===== config.mk =====
export PLATFORM = ihp-sg13g2
export DESIGN_NAME = jpeg_pkt_scheduler
export DESIGN_NICKNAME = d
export VERILOG_FILES = /design/src/rtl/eth_tx_pkg.sv /design/src/rtl/sched_timer.sv /design/src/rtl/jpeg_pkt_scheduler.sv
export SDC_FILE = /design/constraint.sdc
export NUM_CORES = 1
export LEC_CHECK = 0
export ABC_CLOCK_PERIOD_IN_PS = 2000
export BUFFER_PORTS_ARGS = -buffer_cell sg13g2_buf_2
export CAP_MARGIN = 30
export CORE_UTILIZATION = 35
export CTS_BUF_LIST = sg13g2_buf_16
export DETAILED_ROUTE_END_ITERATION = 16
export HOLD_SLACK_MARGIN = 0.1
export PLACE_DENSITY = 0.62
export SLEW_MARGIN = 20
export SYNTH_ARGS = -nofsm -noshare
export SYNTH_HDL_FRONTEND = slang
export SYNTH_SLANG_ARGS = --single-unit

===== constraint.sdc =====
create_clock -name eth_clk -period 2 [get_ports eth_clk]
set_input_delay 0.4 -clock eth_clk [delete_from_list [all_inputs] [get_ports eth_clk]]
set_output_delay 0.4 -clock eth_clk [all_outputs]
set_load 0.03 [all_outputs]

===== src/rtl/eth_tx_pkg.sv =====
// Shared definitions for the Ethernet transmit path: scheduler state encoding,
// packet kind constants and the default payload/gap sizes.
package eth_tx_pkg;

  typedef enum logic [2:0] {
    StIdle,
    StStart,
    StWaitTx,
    StSend,
    StGap
  } sched_state_e;

  localparam logic PKT_JPEG = 1'b0;
  localparam logic PKT_STAT = 1'b1;

  localparam int unsigned PAYLOAD_BYTES_DEF = 1024;
  localparam int unsigned IFG_CYCLES_DEF    = 24;

  // Wide enough for both the start timeout and the inter-packet gap.
  localparam int unsigned TIMER_W = 16;

endpackage


===== src/rtl/sched_timer.sv =====
// Loadable down-counter with a done flag; shared by the GAP and WAIT_TX phases.
module sched_timer #(
  parameter int unsigned Width = 16
) (
  input  logic             clk_i,
  input  logic             rst_i,
  input  logic             load_i,
  input  logic [Width-1:0] load_val_i,
  output logic             done_o
);

  logic [Width-1:0] cnt_q, cnt_d;

  always_comb begin
    cnt_d = cnt_q;
    if (load_i) begin
      cnt_d = load_val_i;
    end else if (cnt_q != '0) begin
      cnt_d = cnt_q - Width'(1);
    end
  end

  always_ff @(posedge clk_i or posedge rst_i) begin
    if (rst_i) begin
      cnt_q <= '0;
    end else begin
      cnt_q <= cnt_d;
    end
  end

  assign done_o = (cnt_q == '0);

endmodule


===== src/rtl/jpeg_pkt_scheduler.sv =====
// Transmit packet scheduler: arbitrates JPEG payload vs status packets, issues a
// start pulse with a latched descriptor, and enforces start timeout and inter-packet gap.
module jpeg_pkt_scheduler
  import eth_tx_pkg::*;
#(
  parameter int unsigned PAYLOAD_BYTES = PAYLOAD_BYTES_DEF,
  parameter int unsigned STAT_BYTES    = 64,
  parameter int unsigned LVL_W         = 13,
  parameter int unsigned SEQ_W         = 16,
  parameter int unsigned IFG_CYCLES    = IFG_CYCLES_DEF,
  parameter int unsigned STARVE_LIMIT  = 4,
  parameter int unsigned START_TIMEOUT = 256
) (
  input  logic             eth_clk,
  input  logic             rst,
  input  logic [LVL_W-1:0] fifo_level,
  input  logic             frame_done,
  input  logic             stat_req,
  output logic             stat_ack,
  input  logic             tx_active,
  output logic             start_send,
  output logic             pkt_kind,
  output logic [LVL_W-1:0] pkt_len,
  output logic [SEQ_W-1:0] pkt_seq,
  output logic             pkt_last,
  output logic             tx_err,
  output logic             busy
);

  localparam int unsigned RunW = $clog2(STARVE_LIMIT + 1) + 1;
  localparam logic [LVL_W-1:0] PayLen  = LVL_W'(PAYLOAD_BYTES);
  localparam logic [LVL_W-1:0] StatLen = LVL_W'(STAT_BYTES);

  sched_state_e     state_q, state_d;
  logic [RunW-1:0]  jpeg_run_q, jpeg_run_d;
  logic             start_send_q, start_send_d;
  logic             stat_ack_q, stat_ack_d;
  logic             tx_err_q, tx_err_d;
  logic             busy_q, busy_d;
  logic             pkt_kind_q, pkt_kind_d;
  logic [LVL_W-1:0] pkt_len_q, pkt_len_d;
  logic [SEQ_W-1:0] pkt_seq_q, pkt_seq_d;
  logic             pkt_last_q, pkt_last_d;

  logic               jpeg_elig, any_elig, stat_win;
  logic               tmr_load, tmr_done;
  logic [TIMER_W-1:0] tmr_val;

  assign jpeg_elig = (fifo_level >= PayLen) || (frame_done && (fifo_level != '0));
  assign any_elig  = jpeg_elig || stat_req;
  assign stat_win  = stat_req && (!jpeg_elig || (jpeg_run_q >= RunW'(STARVE_LIMIT)));

  sched_timer #(
    .Width(TIMER_W)
  ) u_timer (
    .clk_i      (eth_clk),
    .rst_i      (rst),
    .load_i     (tmr_load),
    .load_val_i (tmr_val),
    .done_o     (tmr_done)
  );

  always_ff @(posedge eth_clk or posedge rst) begin
    if (rst) begin
      state_q      <= StIdle;
      jpeg_run_q   <= '0;
      start_send_q <= 1'b0;
      stat_ack_q   <= 1'b0;
      tx_err_q     <= 1'b0;
      busy_q       <= 1'b0;
      pkt_kind_q   <= PKT_JPEG;
      pkt_len_q    <= '0;
      pkt_seq_q    <= '0;
      pkt_last_q   <= 1'b0;
    end else begin
      state_q      <= state_d;
      jpeg_run_q   <= jpeg_run_d;
      start_send_q <= start_send_d;
      stat_ack_q   <= stat_ack_d;
      tx_err_q     <= tx_err_d;
      busy_q       <= busy_d;
      pkt_kind_q   <= pkt_kind_d;
      pkt_len_q    <= pkt_len_d;
      pkt_seq_q    <= pkt_seq_d;
      pkt_last_q   <= pkt_last_d;
    end
  end

  always_comb begin
    state_d = state_q;
    unique case (state_q)
      StIdle:   if (any_elig) state_d = StStart;
      StStart:  state_d = StWaitTx;
      StWaitTx: begin
        if (tx_active) begin
          state_d = StSend;
        end else if (tmr_done) begin
          state_d = StGap;
        end
      end
      StSend:   if (!tx_active) state_d = StGap;
      StGap:    if (tmr_done) state_d = StIdle;
      default:  state_d = StIdle;
    endcase
  end

  // Loads are offset so tx_err lands START_TIMEOUT cycles after start_send and
  // IDLE is reached exactly IFG_CYCLES cycles after GAP is entered.
  always_comb begin
    tmr_load = 1'b0;
    tmr_val  = '0;
    if (state_q == StStart) begin
      tmr_load = 1'b1;
      tmr_val  = TIMER_W'(START_TIMEOUT - 2);
    end else if ((state_q != StGap) && (state_d == StGap)) begin
      tmr_load = 1'b1;
      tmr_val  = TIMER_W'(IFG_CYCLES - 1);
    end
  end

  always_comb begin
    start_send_d = (state_q == StIdle) && any_elig;
    stat_ack_d   = start_send_d && stat_win;
    tx_err_d     = (state_q == StWaitTx) && !tx_active && tmr_done;
    busy_d       = (state_d != StIdle);
    jpeg_run_d   = jpeg_run_q;
    pkt_kind_d   = pkt_kind_q;
    pkt_len_d    = pkt_len_q;
    pkt_last_d   = pkt_last_q;
    pkt_seq_d    = pkt_seq_q;
    if (start_send_d) begin
      if (stat_win) begin
        pkt_kind_d = PKT_STAT;
        pkt_len_d  = StatLen;
        pkt_last_d = 1'b0;
        jpeg_run_d = '0;
      end else begin
        pkt_kind_d = PKT_JPEG;
        pkt_len_d  = (fifo_level > PayLen) ? PayLen : fifo_level;
        pkt_last_d = frame_done && (fifo_level <= PayLen);
        jpeg_run_d = stat_req ? jpeg_run_q + RunW'(1) : '0;
      end
    end
    if ((state_q == StSend) && !tx_active && (pkt_kind_q == PKT_JPEG)) begin
      pkt_seq_d = pkt_seq_q + SEQ_W'(1);
    end
  end

  assign start_send = start_send_q;
  assign stat_ack   = stat_ack_q;
  assign tx_err     = tx_err_q;
  assign busy       = busy_q;
  assign pkt_kind   = pkt_kind_q;
  assign pkt_len    = pkt_len_q;
  assign pkt_seq    = pkt_seq_q;
  assign pkt_last   = pkt_last_q;

endmodule

# --- Yosys cells after proc, flatten, opt, wreduce, memory -nomap -nowiden ---
# Cells that the tools add are included.
word_totals:
  reg_bits: 58
  wordCells: 64
op_classes:
  add_sub_neg: 3
  magnitude_cmp: 4
  n_eq_ne: 6
  n_mux: 18
  bitwise_logic: 1
  n_reduce_logical: 21
op_table:
  columns: ["op", "n"]
  rows:
  - ["2-to-1 mux 16 bit", 2]
  - ["2-to-1 mux 13 bit", 2]
  - ["adder 16 x 1 -> 16 bit, second input constant", 1]
  - ["logical NOT 16 bit", 1]
  - ["nonzero test 16 bit", 1]
  - ["subtractor 16 x 1 -> 16 bit, second input constant", 1]
  - ["2-to-1 mux 3 bit", 5]
  - ["one-hot mux 3 bit (5 select lines)", 1]
  - ["greater-or-equal comparator 13 x 11 -> 1 bit, second input constant", 1]
  - ["> comparator 13 x 11 -> 1 bit, second input constant", 1]
  - ["less-or-equal comparator 13 x 11 -> 1 bit, second input constant", 1]
  - ["nonzero test 13 bit", 1]
  - ["logical AND 1 bit", 10]
  - ["2-to-1 mux 4 bit", 2]
  - ["2-to-1 mux 8 bit", 1]
  - ["equality test 3 x 2 -> 1 bit, second input constant", 2]
  - ["equality test 3 bit, second input constant", 2]
  - ["2-to-1 mux 5 bit", 1]
  - ["adder 4 x 1 -> 4 bit, second input constant", 1]
  - ["greater-or-equal comparator 4 x 3 -> 1 bit, second input constant", 1]
  - ["2-to-1 mux 1 bit", 4]
  - ["equality test 3 x 1 -> 1 bit, second input constant", 1]
  - ["logical NOT 3 bit", 1]
  - ["logical OR 1 bit", 3]
  - ["5 further kinds", 6]

# --- Longest topological paths before layout ---
# Gate-level depths: netlist (run 1).
logic_depth:
  word_depth: 11
  mapped_depth: 8

# --- Cells and area by module ---
# From an unflattened synthesis (run 1), not the netlist that was laid out.
unflattened:
  hier_cells: 273
  hier_area_um2: 4858.9
modules_own_cells:
  columns: ["module", "instances", "cells_each", "area_each_um2", "seq_area_each_um2"]
  rows:
  - ["jpeg_pkt_scheduler", 1, 171, 3209.6, 1910.6]
  - ["sched_timer", 1, 102, 1649.3, 783.8]

# --- Worst setup path after synthesis (run 1) ---
# No wires, ideal clock.
synth_path:
  kind: "input-to-reg"
  from: "input port fifo_level[3]"
  to: "register jpeg_run_q[2]"
  setup_ns: 0.117
  arrival_ns: 1.268
  t_required_ns: 1.883
  slack_ns: 0.615
  cell_stages: 6
  path_buffers: 2
  path_cell_list: "nor4_1 -> nand4_1 -> o21ai_1 -> buf_1 -> buf_1 -> a21o_1"
synth_between:
  elab_chain_len: 7
  elab_cells_between_ends: 10
  cone_classes: "order compare (1); mux (1); reduce/logical (8)"
synth_lines:
  columns: ["element", "line_no", "rtl"]
  rows:
  - ["from (decl)", "jpeg_pkt_scheduler.sv:16", "input logic [LVL_W-1:0] fifo_level,"]
  - ["parallel branches: the longest is 2 deep, another holds greater-or-equal comparator 13 x 11 -> 1 bit", null, null]
  - ["logical OR 1 bit (*)", "jpeg_pkt_scheduler.sv:49", "assign jpeg_elig = (fifo_level >= PayLen) || (frame_done && (fifo_level != '0));"]
  - ["logical NOT 1 bit", "jpeg_pkt_scheduler.sv:51", "assign stat_win = stat_req && (!jpeg_elig || (jpeg_run_q >= RunW'(STARVE_LIMIT)));"]
  - ["logical OR 1 bit", "jpeg_pkt_scheduler.sv:51", null]
  - ["logical AND 1 bit", "jpeg_pkt_scheduler.sv:51", null]
  - ["2-to-1 mux 4 bit", "jpeg_pkt_scheduler.sv:132", "if (stat_win) begin"]
  - ["to (signal assigned)", "jpeg_pkt_scheduler.sv:77", "jpeg_run_q <= jpeg_run_d;"]
  - ["to (decl)", "jpeg_pkt_scheduler.sv:35", "logic [RunW-1:0] jpeg_run_q, jpeg_run_d;"]
# Every way passes the cells marked *.
# A chain may end at the register's enable or synchronous reset.

# --- Worst setup path in the final report (run 1) ---
layout_path:
  from: "input port fifo_level[11]"
  to: "register pkt_len_q[10] (netlist: pkt_len[10])"
layout_between:
  elab_chain_len: 7
  elab_cells_between_ends: 12
  cone_classes: "order compare (2); mux (2); reduce/logical (8)"
layout_lines:
  columns: ["element", "line_no", "rtl"]
  rows:
  - ["parallel branches: the longest is 7 deep, another holds greater-or-equal comparator 13 x 11 -> 1 bit", null, null]
  - ["to (signal assigned)", "jpeg_pkt_scheduler.sv:83", "pkt_len_q <= pkt_len_d;"]
  - ["to (decl)", "jpeg_pkt_scheduler.sv:41", "logic [LVL_W-1:0] pkt_len_q, pkt_len_d;"]
# Parallel ways; which one is timed is not known.

==> results of run 1 <==
==> worst max-delay path by stage <==
stage                          start           endpoint  slack, ns  depth (start not counted)
detailed placement     fifo_level[3]        pkt_len[10]       0.36                          8
global placement      fifo_level[11]           pkt_last       0.37                          8
finish                fifo_level[11]        pkt_len[10]       0.54                          8
global route        u_timer.cnt_q[5]  u_timer.cnt_q[15]       0.39                          6
floorplan                        rst               busy       0.43                          1
CTS                 u_timer.cnt_q[5]  u_timer.cnt_q[15]       0.53                          6
==> stage by stage <==
step | setup WS, ns | cells | util | hold slack, ns
after CTS | 0.528 | 327 | 0.443 | 0.279
after floorplan | 0.429 | 256 | - | 0.264
after detailed placement | 0.362 | 317 | 0.410 | 0.272
after global routing | 0.385 | 327 | 0.443 | 0.296
after global placement | 0.366 | 317 | 0.410 | 0.271
final | 0.537 | 327 | 0.443 | 0.274
==> state kept, by name, indices dropped and copies added (netlist names), 3 cells and up <==
| register | count |
|---|---|
| pkt_seq | 16 |
| u_timer.cnt_q | 16 |
| pkt_len | 11 |
| jpeg_run_q | 3 |
| state_q | 3 |
==> metal layers <==
layer | up-vias | routed length, um | track usage | share of wire
Metal5 | - | 0 | 0 | 0
Metal4 | 0 | 80 | 0 | 0.010
Metal3 | 19 | 3630 | 0.0842 | 0.47
Metal2 | 810 | 4020 | 0.120 | 0.52
Metal1 | 1045 | - | - | -
==> power groups by stage <==
stage	registers, mW	clock network, mW	logic [mW]
2_1_floorplan	2.07	0	0.378
3_3_place_gp	1.99	0	0.677
3_5_place_dp	2.00	0	0.681
4_1_cts	1.99	0.976	0.682
5_1_grt	2.01	1.01	0.743
6_report	1.98	0.956	0.673
==> kinds of logic (layout without fill, tap and decap cells) <==
kind of cell           Yosys count  count (layout)  share of synthesized area
XOR/XNOR                        25              25                     0.0792
AND/OR/NAND/NOR                106             106                      0.209
buffers and inverters           28              99                     0.0380
AO/OA/AOI/OAI                   39              39                     0.0804
multiplexers                     1               1                    0.00396
other                            1               2                    0.00158
flip-flops                      55              55                      0.588
==> Yosys cell counts <==
cell / number
dfrbpq_1: 55
nand2_1: 26
o21ai_1: 26
inv_1: 21
xnor2_1: 20
nor2_1: 17
nand3_1: 10
a21oi_1: 9
nor4_1: 9
nor2b_1: 8
nand2b_1: 7
nor3_1: 7
buf_1: 5
nand4_1: 5
or2_1: 5
xor2_1: 5
and2_1: 3
or3_1: 3
or4_1: 3
a21o_1: 2
nand3b_1: 2
a221oi_1: 1
a22oi_1: 1
buf_2: 1
buf_4: 1
mux2_1: 1
nor4_2: 1
tielo: 1
==> final cells by class <==
type,count,share of cell area
tie cells,2,0.00263
inverters,21,0.0207
flip-flops and latches,55,0.488
clock buffers,9,0.0739
repair buffers,68,0.106
clock inverters,1,0.000985
multi-input cells,171,0.309
==> placed cells by master, fill, tap and decap left out, types with 5 or more instances in the layout <==
cell type,instances
a21oi_1,9
buf_1,18
buf_16,9
buf_2,50
dfrbpq_1,55
inv_1,22
nand2_1,26
nand2b_1,7
nand3_1,10
nand4_1,5
nor2_1,17
nor2b_1,8
nor3_1,7
nor4_1,9
o21ai_1,26
or2_1,5
xnor2_1,20
xor2_1,5
==> impl_metrics.xml, run 1 <==
<?xml version="1.0" encoding="UTF-8"?>
<metrics>
  <group name="place">
    <metric name="dp.final_hpwl" unit="um">6050</metric>
    <metric name="cell_area_placed" unit="um2">5110</metric>
    <metric name="finalWeightedCongestion" unit="">0.530</metric>
    <metric name="portBuffers" unit="">50</metric>
  </group>
  <group name="die">
    <metric name="floorplan.initialDensity" unit="">0.367</metric>
    <metric name="floorplan.die_area" unit="um2">22300</metric>
    <metric name="die-height" unit="um">149</metric>
    <metric name="fp.dieW" unit="um">149</metric>
    <metric name="placeableCoreArea" unit="um2">12500</metric>
    <metric name="rows" unit="">29</metric>
    <metric name="n_tap_cell" unit="">0</metric>
    <metric name="ios" unit="">53</metric>
  </group>
  <group name="clock_network">
    <metric name="ctsLongestPathBuffers" unit="">2</metric>
    <metric name="holdBufCountCts" unit="">0</metric>
    <metric name="cts_repair_resize_count" unit="">0</metric>
    <metric name="clk-insertion-delay-late" unit="ns">0.16</metric>
    <metric name="clock-sinks" unit="">55</metric>
    <metric name="tritoncts" unit="">built</metric>
    <metric name="postCtsSetupRepairBufs" unit="">0</metric>
    <metric name="htree_levels" unit="">3</metric>
    <metric name="cts-buffers-inserted" unit="">9</metric>
    <metric name="cts_root_buf" unit="">buf_16</metric>
    <metric name="clk_pin_slew" unit="ns">0.02</metric>
  </group>
  <group name="layout">
    <metric name="area.sequential" unit="um2">2690</metric>
    <metric name="insertedDiodeCount" unit="">0</metric>
    <metric name="post_route_cells_drive_above_1_share" unit="">0.183</metric>
    <metric name="finish.instance_area" unit="um2">5530</metric>
    <metric name="area_delta_synth_final" unit="%">20.6</metric>
    <metric name="layout.nets" unit="">346</metric>
    <metric name="multi_input_comb_area" unit="um2">1710</metric>
    <metric name="number_of_inserted_filler_cells_in_the_final_layout" unit="">750</metric>
  </group>
  <group name="power_and_ir_drop">
    <metric name="psw" unit="mW">0.831</metric>
    <metric name="power.total" unit="mW">3.61</metric>
    <metric name="power_leakage" unit="nW">466</metric>
    <metric name="irDropWorstVdd" unit="mV">6.96</metric>
    <metric name="swShare" unit="">0.230</metric>
    <metric name="clkPwrFrac" unit="">0.265</metric>
    <metric name="power.share.combinational" unit="">0.186</metric>
    <metric name="p_per_area" unit="nW/um2">654</metric>
    <metric name="intPower" unit="mW">2.78</metric>
    <metric name="power.share.sequential" unit="">0.549</metric>
  </group>
  <group name="run_status">
    <metric name="result_of_the_run" unit="">complete, no violations</metric>
  </group>
  <group name="timing">
    <metric name="setup_total_negative_slack" unit="ns">0</metric>
    <metric name="layout_min_cycle_time" unit="ns">1.46</metric>
    <metric name="final-hold-violation-count" unit="">0</metric>
    <metric name="report.final.setup_viol" unit="">0</metric>
    <metric name="slew-limit-headroom" unit="">0.877</metric>
    <metric name="fmaxAchievable" unit="GHz">0.683</metric>
    <metric name="timing_worst_slew_pin_value" unit="ns">0.308</metric>
    <metric name="finalCritPeriodShare" unit="">0.732</metric>
    <metric name="pins_over_their_fanout_limit" unit="">0</metric>
    <metric name="timing_max_transition_violations_final" unit="">0</metric>
    <metric name="rsz_0062_raised_after_global_routing" unit="">no</metric>
    <metric name="final.setup_skew" unit="ns">0.00434</metric>
  </group>
  <group name="job">
    <metric name="max-cap-violations" unit="">0</metric>
  </group>
  <group name="setup_path">
    <metric name="terminus_of_the_critical_flop_to_flop_path" unit="">u_timer.cnt_q[8]</metric>
    <metric name="cp-start-kind" unit="">input pin</metric>
    <metric name="max_stage_delay" unit="ns">0.22</metric>
    <metric name="critPathArrivalTime" unit="ns">1.49</metric>
    <metric name="crit_path_cell_trace" unit="">buf_2 &gt; nor3_1 &gt; nand4_1 &gt; o21ai_1 &gt; buf_1 &gt; buf_1 &gt; nand2_1 &gt; o21ai_1</metric>
    <metric name="worst-path-buf-inv" unit="">3</metric>
    <metric name="critical-path-top-delay-family" unit="">simple AND/OR/NAND/NOR gates</metric>
    <metric name="crit_path_top_delay_cell" unit="">nor3_1</metric>
    <metric name="setup.worst_path.class" unit="">input pin to flip-flop</metric>
    <metric name="worstReg2RegStart" unit="">u_timer.cnt_q[1]</metric>
    <metric name="max_fo_critical_path" unit="">7</metric>
    <metric name="worst-endpoint-required" unit="ns">2.03</metric>
    <metric name="critPathCaptureType" unit="">flip-flop</metric>
    <metric name="setup.reg_to_reg.worst_slack" unit="ns">0.55</metric>
    <metric name="timing.reg2reg.worst_path_depth" unit="">6</metric>
  </group>
  <group name="detailed_routing">
    <metric name="wl" unit="um">7740</metric>
    <metric name="wire_per_inst" unit="um">23.7</metric>
    <metric name="drt_pre_antenna_iters" unit="">4</metric>
    <metric name="vias_per_cell" unit="">5.73</metric>
    <metric name="via_count" unit="">1874</metric>
    <metric name="final_routed_drc_violation_total" unit="">0</metric>
    <metric name="drt.antenna.violating_nets" unit="">0</metric>
    <metric name="initialDrtViolationCount" unit="">32</metric>
  </group>
  <group name="global_routing">
    <metric name="first_pass_grt_wire_length" unit="um">12300</metric>
    <metric name="largest_net_degree_at_the_start_of_global_routing" unit="">9</metric>
    <metric name="antenna_violations_before_repair" unit="">0</metric>
    <metric name="global_route.overflow_total" unit="">0</metric>
    <metric name="globalRouteTotalUtil" unit="">0.0501</metric>
    <metric name="vias_in_the_first_global_route" unit="">1977</metric>
  </group>
  <group name="synth">
    <metric name="ys_seq_area_frac" unit="">0.588</metric>
    <metric name="synth.lib_cells_used.distinct" unit="">28</metric>
    <metric name="synth_largest_type_area_fraction" unit="">0.588</metric>
    <metric name="syn-instance-count" unit="">255</metric>
    <metric name="synthesis.area" unit="um2">4580</metric>
    <metric name="netlist.top_cell.by_area" unit="">dfrbpq_1</metric>
    <metric name="top_area_cells_in_the_synthesized_netlist" unit="">dfrbpq_1 (59%), xnor2_1 (6.3%), o21ai_1 (5.1%)</metric>
    <metric name="ys_seq_elements" unit="">55</metric>
    <metric name="post_synth.cell_area_avg" unit="um2">18.0</metric>
    <metric name="synth.yosys.warnings" unit="">1</metric>
  </group>
  <group name="min_path">
    <metric name="timing.hold.worst.class" unit="">flip-flop to flip-flop</metric>
    <metric name="timing.hold.worst_path_depth" unit="">1</metric>
    <metric name="holdCritStartpoint" unit="">pkt_seq[15]</metric>
    <metric name="holdPathEnd" unit="">pkt_seq[15]</metric>
  </group>
</metrics>
Note: power is estimated with default switching activity, not from simulation.
==> run 2: changes to the inputs <==
ABC_CLOCK_PERIOD_IN_PS = 1300   (was 2000)
PLACE_DENSITY = 0.64   (was 0.62)
clock period = 1.3 ns   (was 2 ns; I/O delays follow)
==> run 2 against run 1 <==
Compared with the run above:
- worst setup slack lost 0.46 ns
- first-iteration DRC count rose to 3.8 times the previous value
- clock skew down 0.0024 ns
- sequential share of layout area is 2.3 points lower
- via count is 5.9% higher
- critical path depth is 2 lower
- non-clock buffer count up 24
- register-to-register slack lost 0.47 ns
- sequential power increased by 54%
- combinational power grew 69%
- global-route usage up 0.059 points
- count of clock-buffer cells in the layout unchanged
- critical path type is now flip-flop to flip-flop
- largest cell class unchanged
- highest routed layer unchanged
==> impl_metrics.xml, run 2 (synthesis gave the netlist of run 1 again) <==
<?xml version="1.0" encoding="UTF-8"?>
<metrics>
  <group name="setup_path">
    <metric name="critPathArrivalTime" unit="ns">1.27</metric>
    <metric name="max_fo_critical_path" unit="">6</metric>
    <metric name="cp-start-kind" unit="">flip-flop</metric>
    <metric name="crit_path_top_delay_cell" unit="">or4_1</metric>
    <metric name="max_stage_delay" unit="ns">0.24</metric>
    <metric name="setup.worst_path.class" unit="">flip-flop to flip-flop</metric>
    <metric name="crit_path_cell_trace" unit="">or4_1 &gt; nor2b_1 &gt; nand3_1 &gt; a221oi_1 &gt; buf_2 &gt; nand2b_1</metric>
    <metric name="worst-endpoint-required" unit="ns">1.35</metric>
    <metric name="critical-path-top-delay-family" unit="">simple AND/OR/NAND/NOR gates</metric>
    <metric name="worst-path-buf-inv" unit="">1</metric>
    <metric name="setup.reg_to_reg.worst_slack" unit="ns">0.08</metric>
    <metric name="critPathCaptureType" unit="">flip-flop</metric>
  </group>
  <group name="clock_network">
    <metric name="cts_root_buf" unit="">buf_16</metric>
    <metric name="tritoncts" unit="">built</metric>
    <metric name="cts-buffers-inserted" unit="">9</metric>
    <metric name="clk_pin_slew" unit="ns">0.02</metric>
    <metric name="ctsLongestPathBuffers" unit="">2</metric>
    <metric name="clk-insertion-delay-late" unit="ns">0.16</metric>
    <metric name="holdBufCountCts" unit="">0</metric>
    <metric name="htree_levels" unit="">3</metric>
    <metric name="clock-sinks" unit="">55</metric>
  </group>
  <group name="power_and_ir_drop">
    <metric name="power_leakage" unit="nW">453</metric>
    <metric name="irDropWorstVdd" unit="mV">7.47</metric>
    <metric name="p_per_area" unit="nW/um2">977</metric>
  </group>
  <group name="min_path">
    <metric name="timing.hold.worst.class" unit="">flip-flop to flip-flop</metric>
  </group>
  <group name="die">
    <metric name="ios" unit="">53</metric>
    <metric name="floorplan.initialDensity" unit="">0.367</metric>
    <metric name="placeableCoreArea" unit="um2">12500</metric>
    <metric name="fp.dieW" unit="um">149</metric>
    <metric name="n_tap_cell" unit="">0</metric>
    <metric name="rows" unit="">29</metric>
    <metric name="die-height" unit="um">149</metric>
    <metric name="floorplan.die_area" unit="um2">22300</metric>
  </group>
  <group name="detailed_routing">
    <metric name="via_count" unit="">1985</metric>
    <metric name="wire_per_inst" unit="um">22.6</metric>
    <metric name="vias_per_cell" unit="">5.66</metric>
    <metric name="wl" unit="um">7920</metric>
    <metric name="final_routed_drc_violation_total" unit="">0</metric>
    <metric name="drt_pre_antenna_iters" unit="">4</metric>
    <metric name="initialDrtViolationCount" unit="">120</metric>
    <metric name="drt.antenna.violating_nets" unit="">0</metric>
  </group>
  <group name="place">
    <metric name="cell_area_placed" unit="um2">5340</metric>
    <metric name="placedCellCount" unit="">340</metric>
    <metric name="finalWeightedCongestion" unit="">0.537</metric>
    <metric name="dp.final_hpwl" unit="um">6170</metric>
    <metric name="portBuffers" unit="">50</metric>
  </group>
  <group name="timing">
    <metric name="final.setup_skew" unit="ns">0.00191</metric>
    <metric name="layout_min_cycle_time" unit="ns">1.22</metric>
    <metric name="final-hold-violation-count" unit="">0</metric>
    <metric name="report.final.setup_viol" unit="">0</metric>
    <metric name="slew-limit-headroom" unit="">0.899</metric>
    <metric name="fmaxAchievable" unit="GHz">0.820</metric>
    <metric name="pins_over_their_fanout_limit" unit="">0</metric>
    <metric name="finalCritPeriodShare" unit="">0.938</metric>
    <metric name="timing_worst_slew_pin_value" unit="ns">0.253</metric>
    <metric name="timing_max_transition_violations_final" unit="">0</metric>
  </group>
  <group name="layout">
    <metric name="final_cell_mix" unit="">buf_2 (57), dfrbpq_1 (55), buf_1 (32)</metric>
    <metric name="area_delta_synth_final" unit="%">26.5</metric>
    <metric name="final_common_cell" unit="">buf_2</metric>
    <metric name="finish.instance_area" unit="um2">5800</metric>
    <metric name="number_of_inserted_filler_cells_in_the_final_layout" unit="">727</metric>
    <metric name="post_route_cells_drive_above_1_share" unit="">0.217</metric>
    <metric name="final_cells" unit="">351</metric>
    <metric name="layout.nets" unit="">370</metric>
    <metric name="insertedDiodeCount" unit="">0</metric>
  </group>
  <group name="global_routing">
    <metric name="globalRouteTotalUtil" unit="">0.0507</metric>
    <metric name="antenna_violations_before_repair" unit="">0</metric>
    <metric name="global_route.overflow_total" unit="">0</metric>
    <metric name="largest_net_degree_at_the_start_of_global_routing" unit="">9</metric>
    <metric name="vias_in_the_first_global_route" unit="">2128</metric>
    <metric name="first_pass_grt_wire_length" unit="um">12700</metric>
  </group>
  <group name="run_status">
    <metric name="result_of_the_run" unit="">complete, no violations</metric>
  </group>
  <group name="job">
    <metric name="max-cap-violations" unit="">0</metric>
  </group>
</metrics>
## run 2: cell count changes in the layout (fill, tap and decap cells not counted), sizes merged
cell  previous run  this run
buf             77       101
## run 2: worst paths after layout
check | start | end | depth (start not counted)
hold / removal | pkt_seq[15] | pkt_seq[15] | 1
min in group asynchronous | rst | pkt_seq[11] | 2
hold reg to reg | pkt_seq[15] | pkt_seq[15] | 1
setup / recovery | u_timer.cnt_q[1] | u_timer.cnt_q[1] | 6
setup reg to reg | u_timer.cnt_q[1] | u_timer.cnt_q[1] | 6
max in group asynchronous | rst | tx_err | 4
## run 2: through the flow
stage	setup slack (ns)	TNS, ns	util	power (mW)	hold slack, ns
after floorplan	0.0175	0	-	3.77	0.264
after global placement	-0.0430	-0.318	0.428	4.17	0.270
after detailed placement	-0.0911	-0.839	0.428	4.20	0.273
after CTS	0.00459	0	0.462	5.68	0.268
after global routing	-0.0105	-0.0170	0.465	5.92	0.279
final	0.0807	0	0.465	5.66	0.276
## run 2: per-layer routing
layer	GRT usage	up-vias	routed length (um)
Metal1	-	1098	-
Metal5	0	-	0
Metal3	0.0881	18	3680
Metal2	0.118	869	4120
Metal4	0	0	124
## run 2: timing repair
action | in CTS | in global routing
gates resized for setup | 0 | 5
endpoints found under the setup margin | 0 | 23
setup buffers | 0 | 1
## run 2: power by group
part           switching, mW  internal [mW]
registers              0.199           2.85
clock network          0.466           1.01
logic                  0.649          0.490
total                   1.31           4.35
## run 2: layout make-up
| type | count | area [um2] | share of cell area |
|---|---|---|---|
| inverters | 21 | 116 | 0.0200 |
| flip-flops and latches | 55 | 2690 | 0.465 |
| multi-input cells | 171 | 1750 | 0.301 |
| clock inverters | 1 | 5.44 | 0.000939 |
| clock buffers | 9 | 408 | 0.0704 |
| repair buffers | 92 | 811 | 0.140 |
| tie cells | 2 | 14.5 | 0.00250 |
## run 2: worst register-to-register path, delay by kind of cell (launching register included)
kind / cells / stage delay [ns]
flops: 1 / 0.19
simple gates: 4 / 0.52
buf+inv: 1 / 0.17
compound gates: 1 / 0.22
==> run 3: changes to the inputs <==
CORE_UTILIZATION = 49   (was 35)
PLACE_DENSITY = 0.83   (was 0.64)
==> run 3 against run 2 <==
Compared with the run above:
- global-route usage increased by 1.3 points
- non-clock buffer count fell by 2
- register-to-register slack about the same
- final cell count fell by 0.57%
- clock power hardly changed
- routed wire length down 0.96%
- clock skew barely moved
- hold slack gained 0.0027 ns
- largest power group unchanged
==> impl_metrics.xml, run 3 (synthesis gave the netlist of run 1 again) <==
<?xml version="1.0" encoding="UTF-8"?>
<metrics>
  <group name="run_status">
    <metric name="result_of_the_run" unit="">complete, no violations</metric>
  </group>
  <group name="layout">
    <metric name="post_route_cells_drive_above_1_share" unit="">0.226</metric>
    <metric name="finish.utilization" unit="">0.637</metric>
    <metric name="insertedDiodeCount" unit="">0</metric>
    <metric name="layout.nets" unit="">368</metric>
    <metric name="final_common_cell" unit="">buf_2</metric>
    <metric name="number_of_inserted_filler_cells_in_the_final_layout" unit="">424</metric>
    <metric name="final_cell_mix" unit="">buf_2 (56), dfrbpq_1 (51), buf_1 (31)</metric>
    <metric name="area_delta_synth_final" unit="%">26.1</metric>
  </group>
  <group name="place">
    <metric name="portBuffers" unit="">50</metric>
    <metric name="finalWeightedCongestion" unit="">0.550</metric>
    <metric name="dp.final_hpwl" unit="um">6240</metric>
  </group>
  <group name="clock_network">
    <metric name="holdBufCountCts" unit="">0</metric>
    <metric name="cts_root_buf" unit="">buf_16</metric>
    <metric name="clk-insertion-delay-late" unit="ns">0.16</metric>
    <metric name="clk_pin_slew" unit="ns">0.02</metric>
    <metric name="clock-sinks" unit="">55</metric>
    <metric name="tritoncts" unit="">built</metric>
    <metric name="htree_levels" unit="">3</metric>
    <metric name="ctsLongestPathBuffers" unit="">2</metric>
    <metric name="cts-buffers-inserted" unit="">9</metric>
  </group>
  <group name="power_and_ir_drop">
    <metric name="power_leakage" unit="nW">251</metric>
    <metric name="irDropWorstVdd" unit="mV">8.13</metric>
    <metric name="p_per_area" unit="nW/um2">986</metric>
  </group>
  <group name="timing">
    <metric name="layout_min_cycle_time" unit="ns">1.23</metric>
    <metric name="timing_worst_slew_pin_value" unit="ns">0.243</metric>
    <metric name="final.setup_skew" unit="ns">0.00204</metric>
    <metric name="report.final.setup_viol" unit="">0</metric>
    <metric name="slew-limit-headroom" unit="">0.903</metric>
    <metric name="timing_max_transition_violations_final" unit="">0</metric>
    <metric name="pins_over_their_fanout_limit" unit="">0</metric>
    <metric name="worst_hold_slack" unit="ns">0.279</metric>
    <metric name="fmaxAchievable" unit="GHz">0.812</metric>
    <metric name="finalCritPeriodShare" unit="">0.947</metric>
    <metric name="final-hold-violation-count" unit="">0</metric>
  </group>
  <group name="global_routing">
    <metric name="largest_net_degree_at_the_start_of_global_routing" unit="">9</metric>
    <metric name="antenna_violations_before_repair" unit="">0</metric>
    <metric name="first_pass_grt_wire_length" unit="um">12500</metric>
    <metric name="global_route.overflow_total" unit="">0</metric>
    <metric name="globalRouteTotalUtil" unit="">0.0638</metric>
    <metric name="vias_in_the_first_global_route" unit="">2030</metric>
  </group>
  <group name="setup_path">
    <metric name="crit_path_cell_trace" unit="">nor4_2 &gt; nor2b_2 &gt; nand3_1 &gt; a221oi_1 &gt; buf_1 &gt; buf_1 &gt; nand2b_1</metric>
    <metric name="worst-endpoint-required" unit="ns">1.34</metric>
    <metric name="crit_path_top_delay_cell" unit="">a221oi_1</metric>
    <metric name="critPathLaunch" unit="">u_timer.cnt_q[4]</metric>
    <metric name="worst-path-buf-inv" unit="">2</metric>
    <metric name="max_fo_critical_path" unit="">4</metric>
    <metric name="worstReg2RegStart" unit="">u_timer.cnt_q[4]</metric>
    <metric name="timing.critical_path.mode_cell" unit="">buf_1</metric>
    <metric name="setup.worst_path.class" unit="">flip-flop to flip-flop</metric>
    <metric name="max_stage_delay" unit="ns">0.21</metric>
    <metric name="critPathCaptureType" unit="">flip-flop</metric>
    <metric name="cp-start-kind" unit="">flip-flop</metric>
    <metric name="critPathArrivalTime" unit="ns">1.27</metric>
    <metric name="critical-path-top-delay-family" unit="">simple AND/OR/NAND/NOR gates</metric>
  </group>
  <group name="die">
    <metric name="floorplan.die_area" unit="um2">17300</metric>
    <metric name="n_tap_cell" unit="">0</metric>
    <metric name="ios" unit="">53</metric>
    <metric name="placeableCoreArea" unit="um2">9070</metric>
    <metric name="rows" unit="">25</metric>
    <metric name="fp.dieW" unit="um">132</metric>
    <metric name="die-height" unit="um">132</metric>
    <metric name="floorplan.initialDensity" unit="">0.505</metric>
  </group>
  <group name="detailed_routing">
    <metric name="wire_per_inst" unit="um">22.5</metric>
    <metric name="initialDrtViolationCount" unit="">101</metric>
    <metric name="via_count" unit="">1971</metric>
    <metric name="drt.antenna.violating_nets" unit="">0</metric>
    <metric name="final_routed_drc_violation_total" unit="">0</metric>
    <metric name="drt_pre_antenna_iters" unit="">4</metric>
    <metric name="vias_per_cell" unit="">5.65</metric>
    <metric name="wl" unit="um">7850</metric>
  </group>
  <group name="job">
    <metric name="max-cap-violations" unit="">0</metric>
  </group>
  <group name="min_path">
    <metric name="timing.hold.worst.class" unit="">flip-flop to flip-flop</metric>
    <metric name="holdCritStartpoint" unit="">pkt_len[2]</metric>
  </group>
</metrics>
==> run 3: final cells by class <==
cell class | count | area, um2 | area share
multi-input cells | 171 | 1740 | 0.301
tie cells | 2 | 14.5 | 0.00251
inverters | 21 | 116 | 0.0201
clock buffers | 9 | 408 | 0.0706
clock inverters | 1 | 5.44 | 0.000942
repair buffers | 90 | 795 | 0.138
flip-flops and latches | 55 | 2700 | 0.468
==> run 3: final timing paths <==
path | cells past startpoint | slack (ns) | to
max | 7 | 0.07 | u_timer.cnt_q[4]
min | 2 | 0.28 | pkt_len[2]
max reg2reg | 7 | 0.07 | u_timer.cnt_q[4]
min reg2reg | 2 | 0.28 | pkt_len[2]
max in group asynchronous | 4 | 0.58 | pkt_seq[2]
min in group asynchronous | 2 | 0.35 | u_timer.cnt_q[0]
==> run 3: repair_timing <==
item,CTS,global route
pin swaps,0,5
setup buffers,0,2
resized for setup,1,9
setup endpoints to repair,8,20
==> run 3: worst reg2reg max path: stages, from the launching register on <==
cell and delay, ns:
dfrbpq_2 0.20, nor4_2 0.19, nor2b_2 0.16, nand3_1 0.09, a221oi_1 0.21, buf_1 0.12
buf_1 0.08, nand2b_1 0.07
==> run 3: metal layers <==
| metal | GRT usage | share of wire | routed length (um) | vias up |
|---|---|---|---|---|
| Metal3 | 0.0959 | 0.43 | 3380 | 23 |
| Metal4 | 0 | 0.017 | 132 | 0 |
| Metal1 | - | - | - | 1086 |
| Metal2 | 0.168 | 0.55 | 4340 | 862 |
| Metal5 | 0 | 0 | 0 | - |
==> run 3: stage by stage <==
| step | setup slack, ns | power [mW] | TNS, ns | instance area (um2) | instances |
|---|---|---|---|---|---|
| after floorplan | 0.0175 | 3.77 | 0 | 4600 | 256 |
| after global placement | -0.0343 | 4.18 | -0.271 | 5320 | 337 |
| after detailed placement | -0.0379 | 4.22 | -0.498 | 5320 | 337 |
| after CTS | 0.00558 | 5.69 | 0 | 5730 | 347 |
| after global routing | -0.0200 | 5.94 | -0.0805 | 5780 | 349 |
| final | 0.0690 | 5.70 | 0 | 5780 | 349 |
==> run 3: report_power, final <==
part | internal (mW) | switching, mW | total (mW)
registers | 2.85 | 0.194 | 3.05
clock network | 1.01 | 0.456 | 1.46
logic | 0.510 | 0.673 | 1.18
total | 4.37 | 1.32 | 5.70
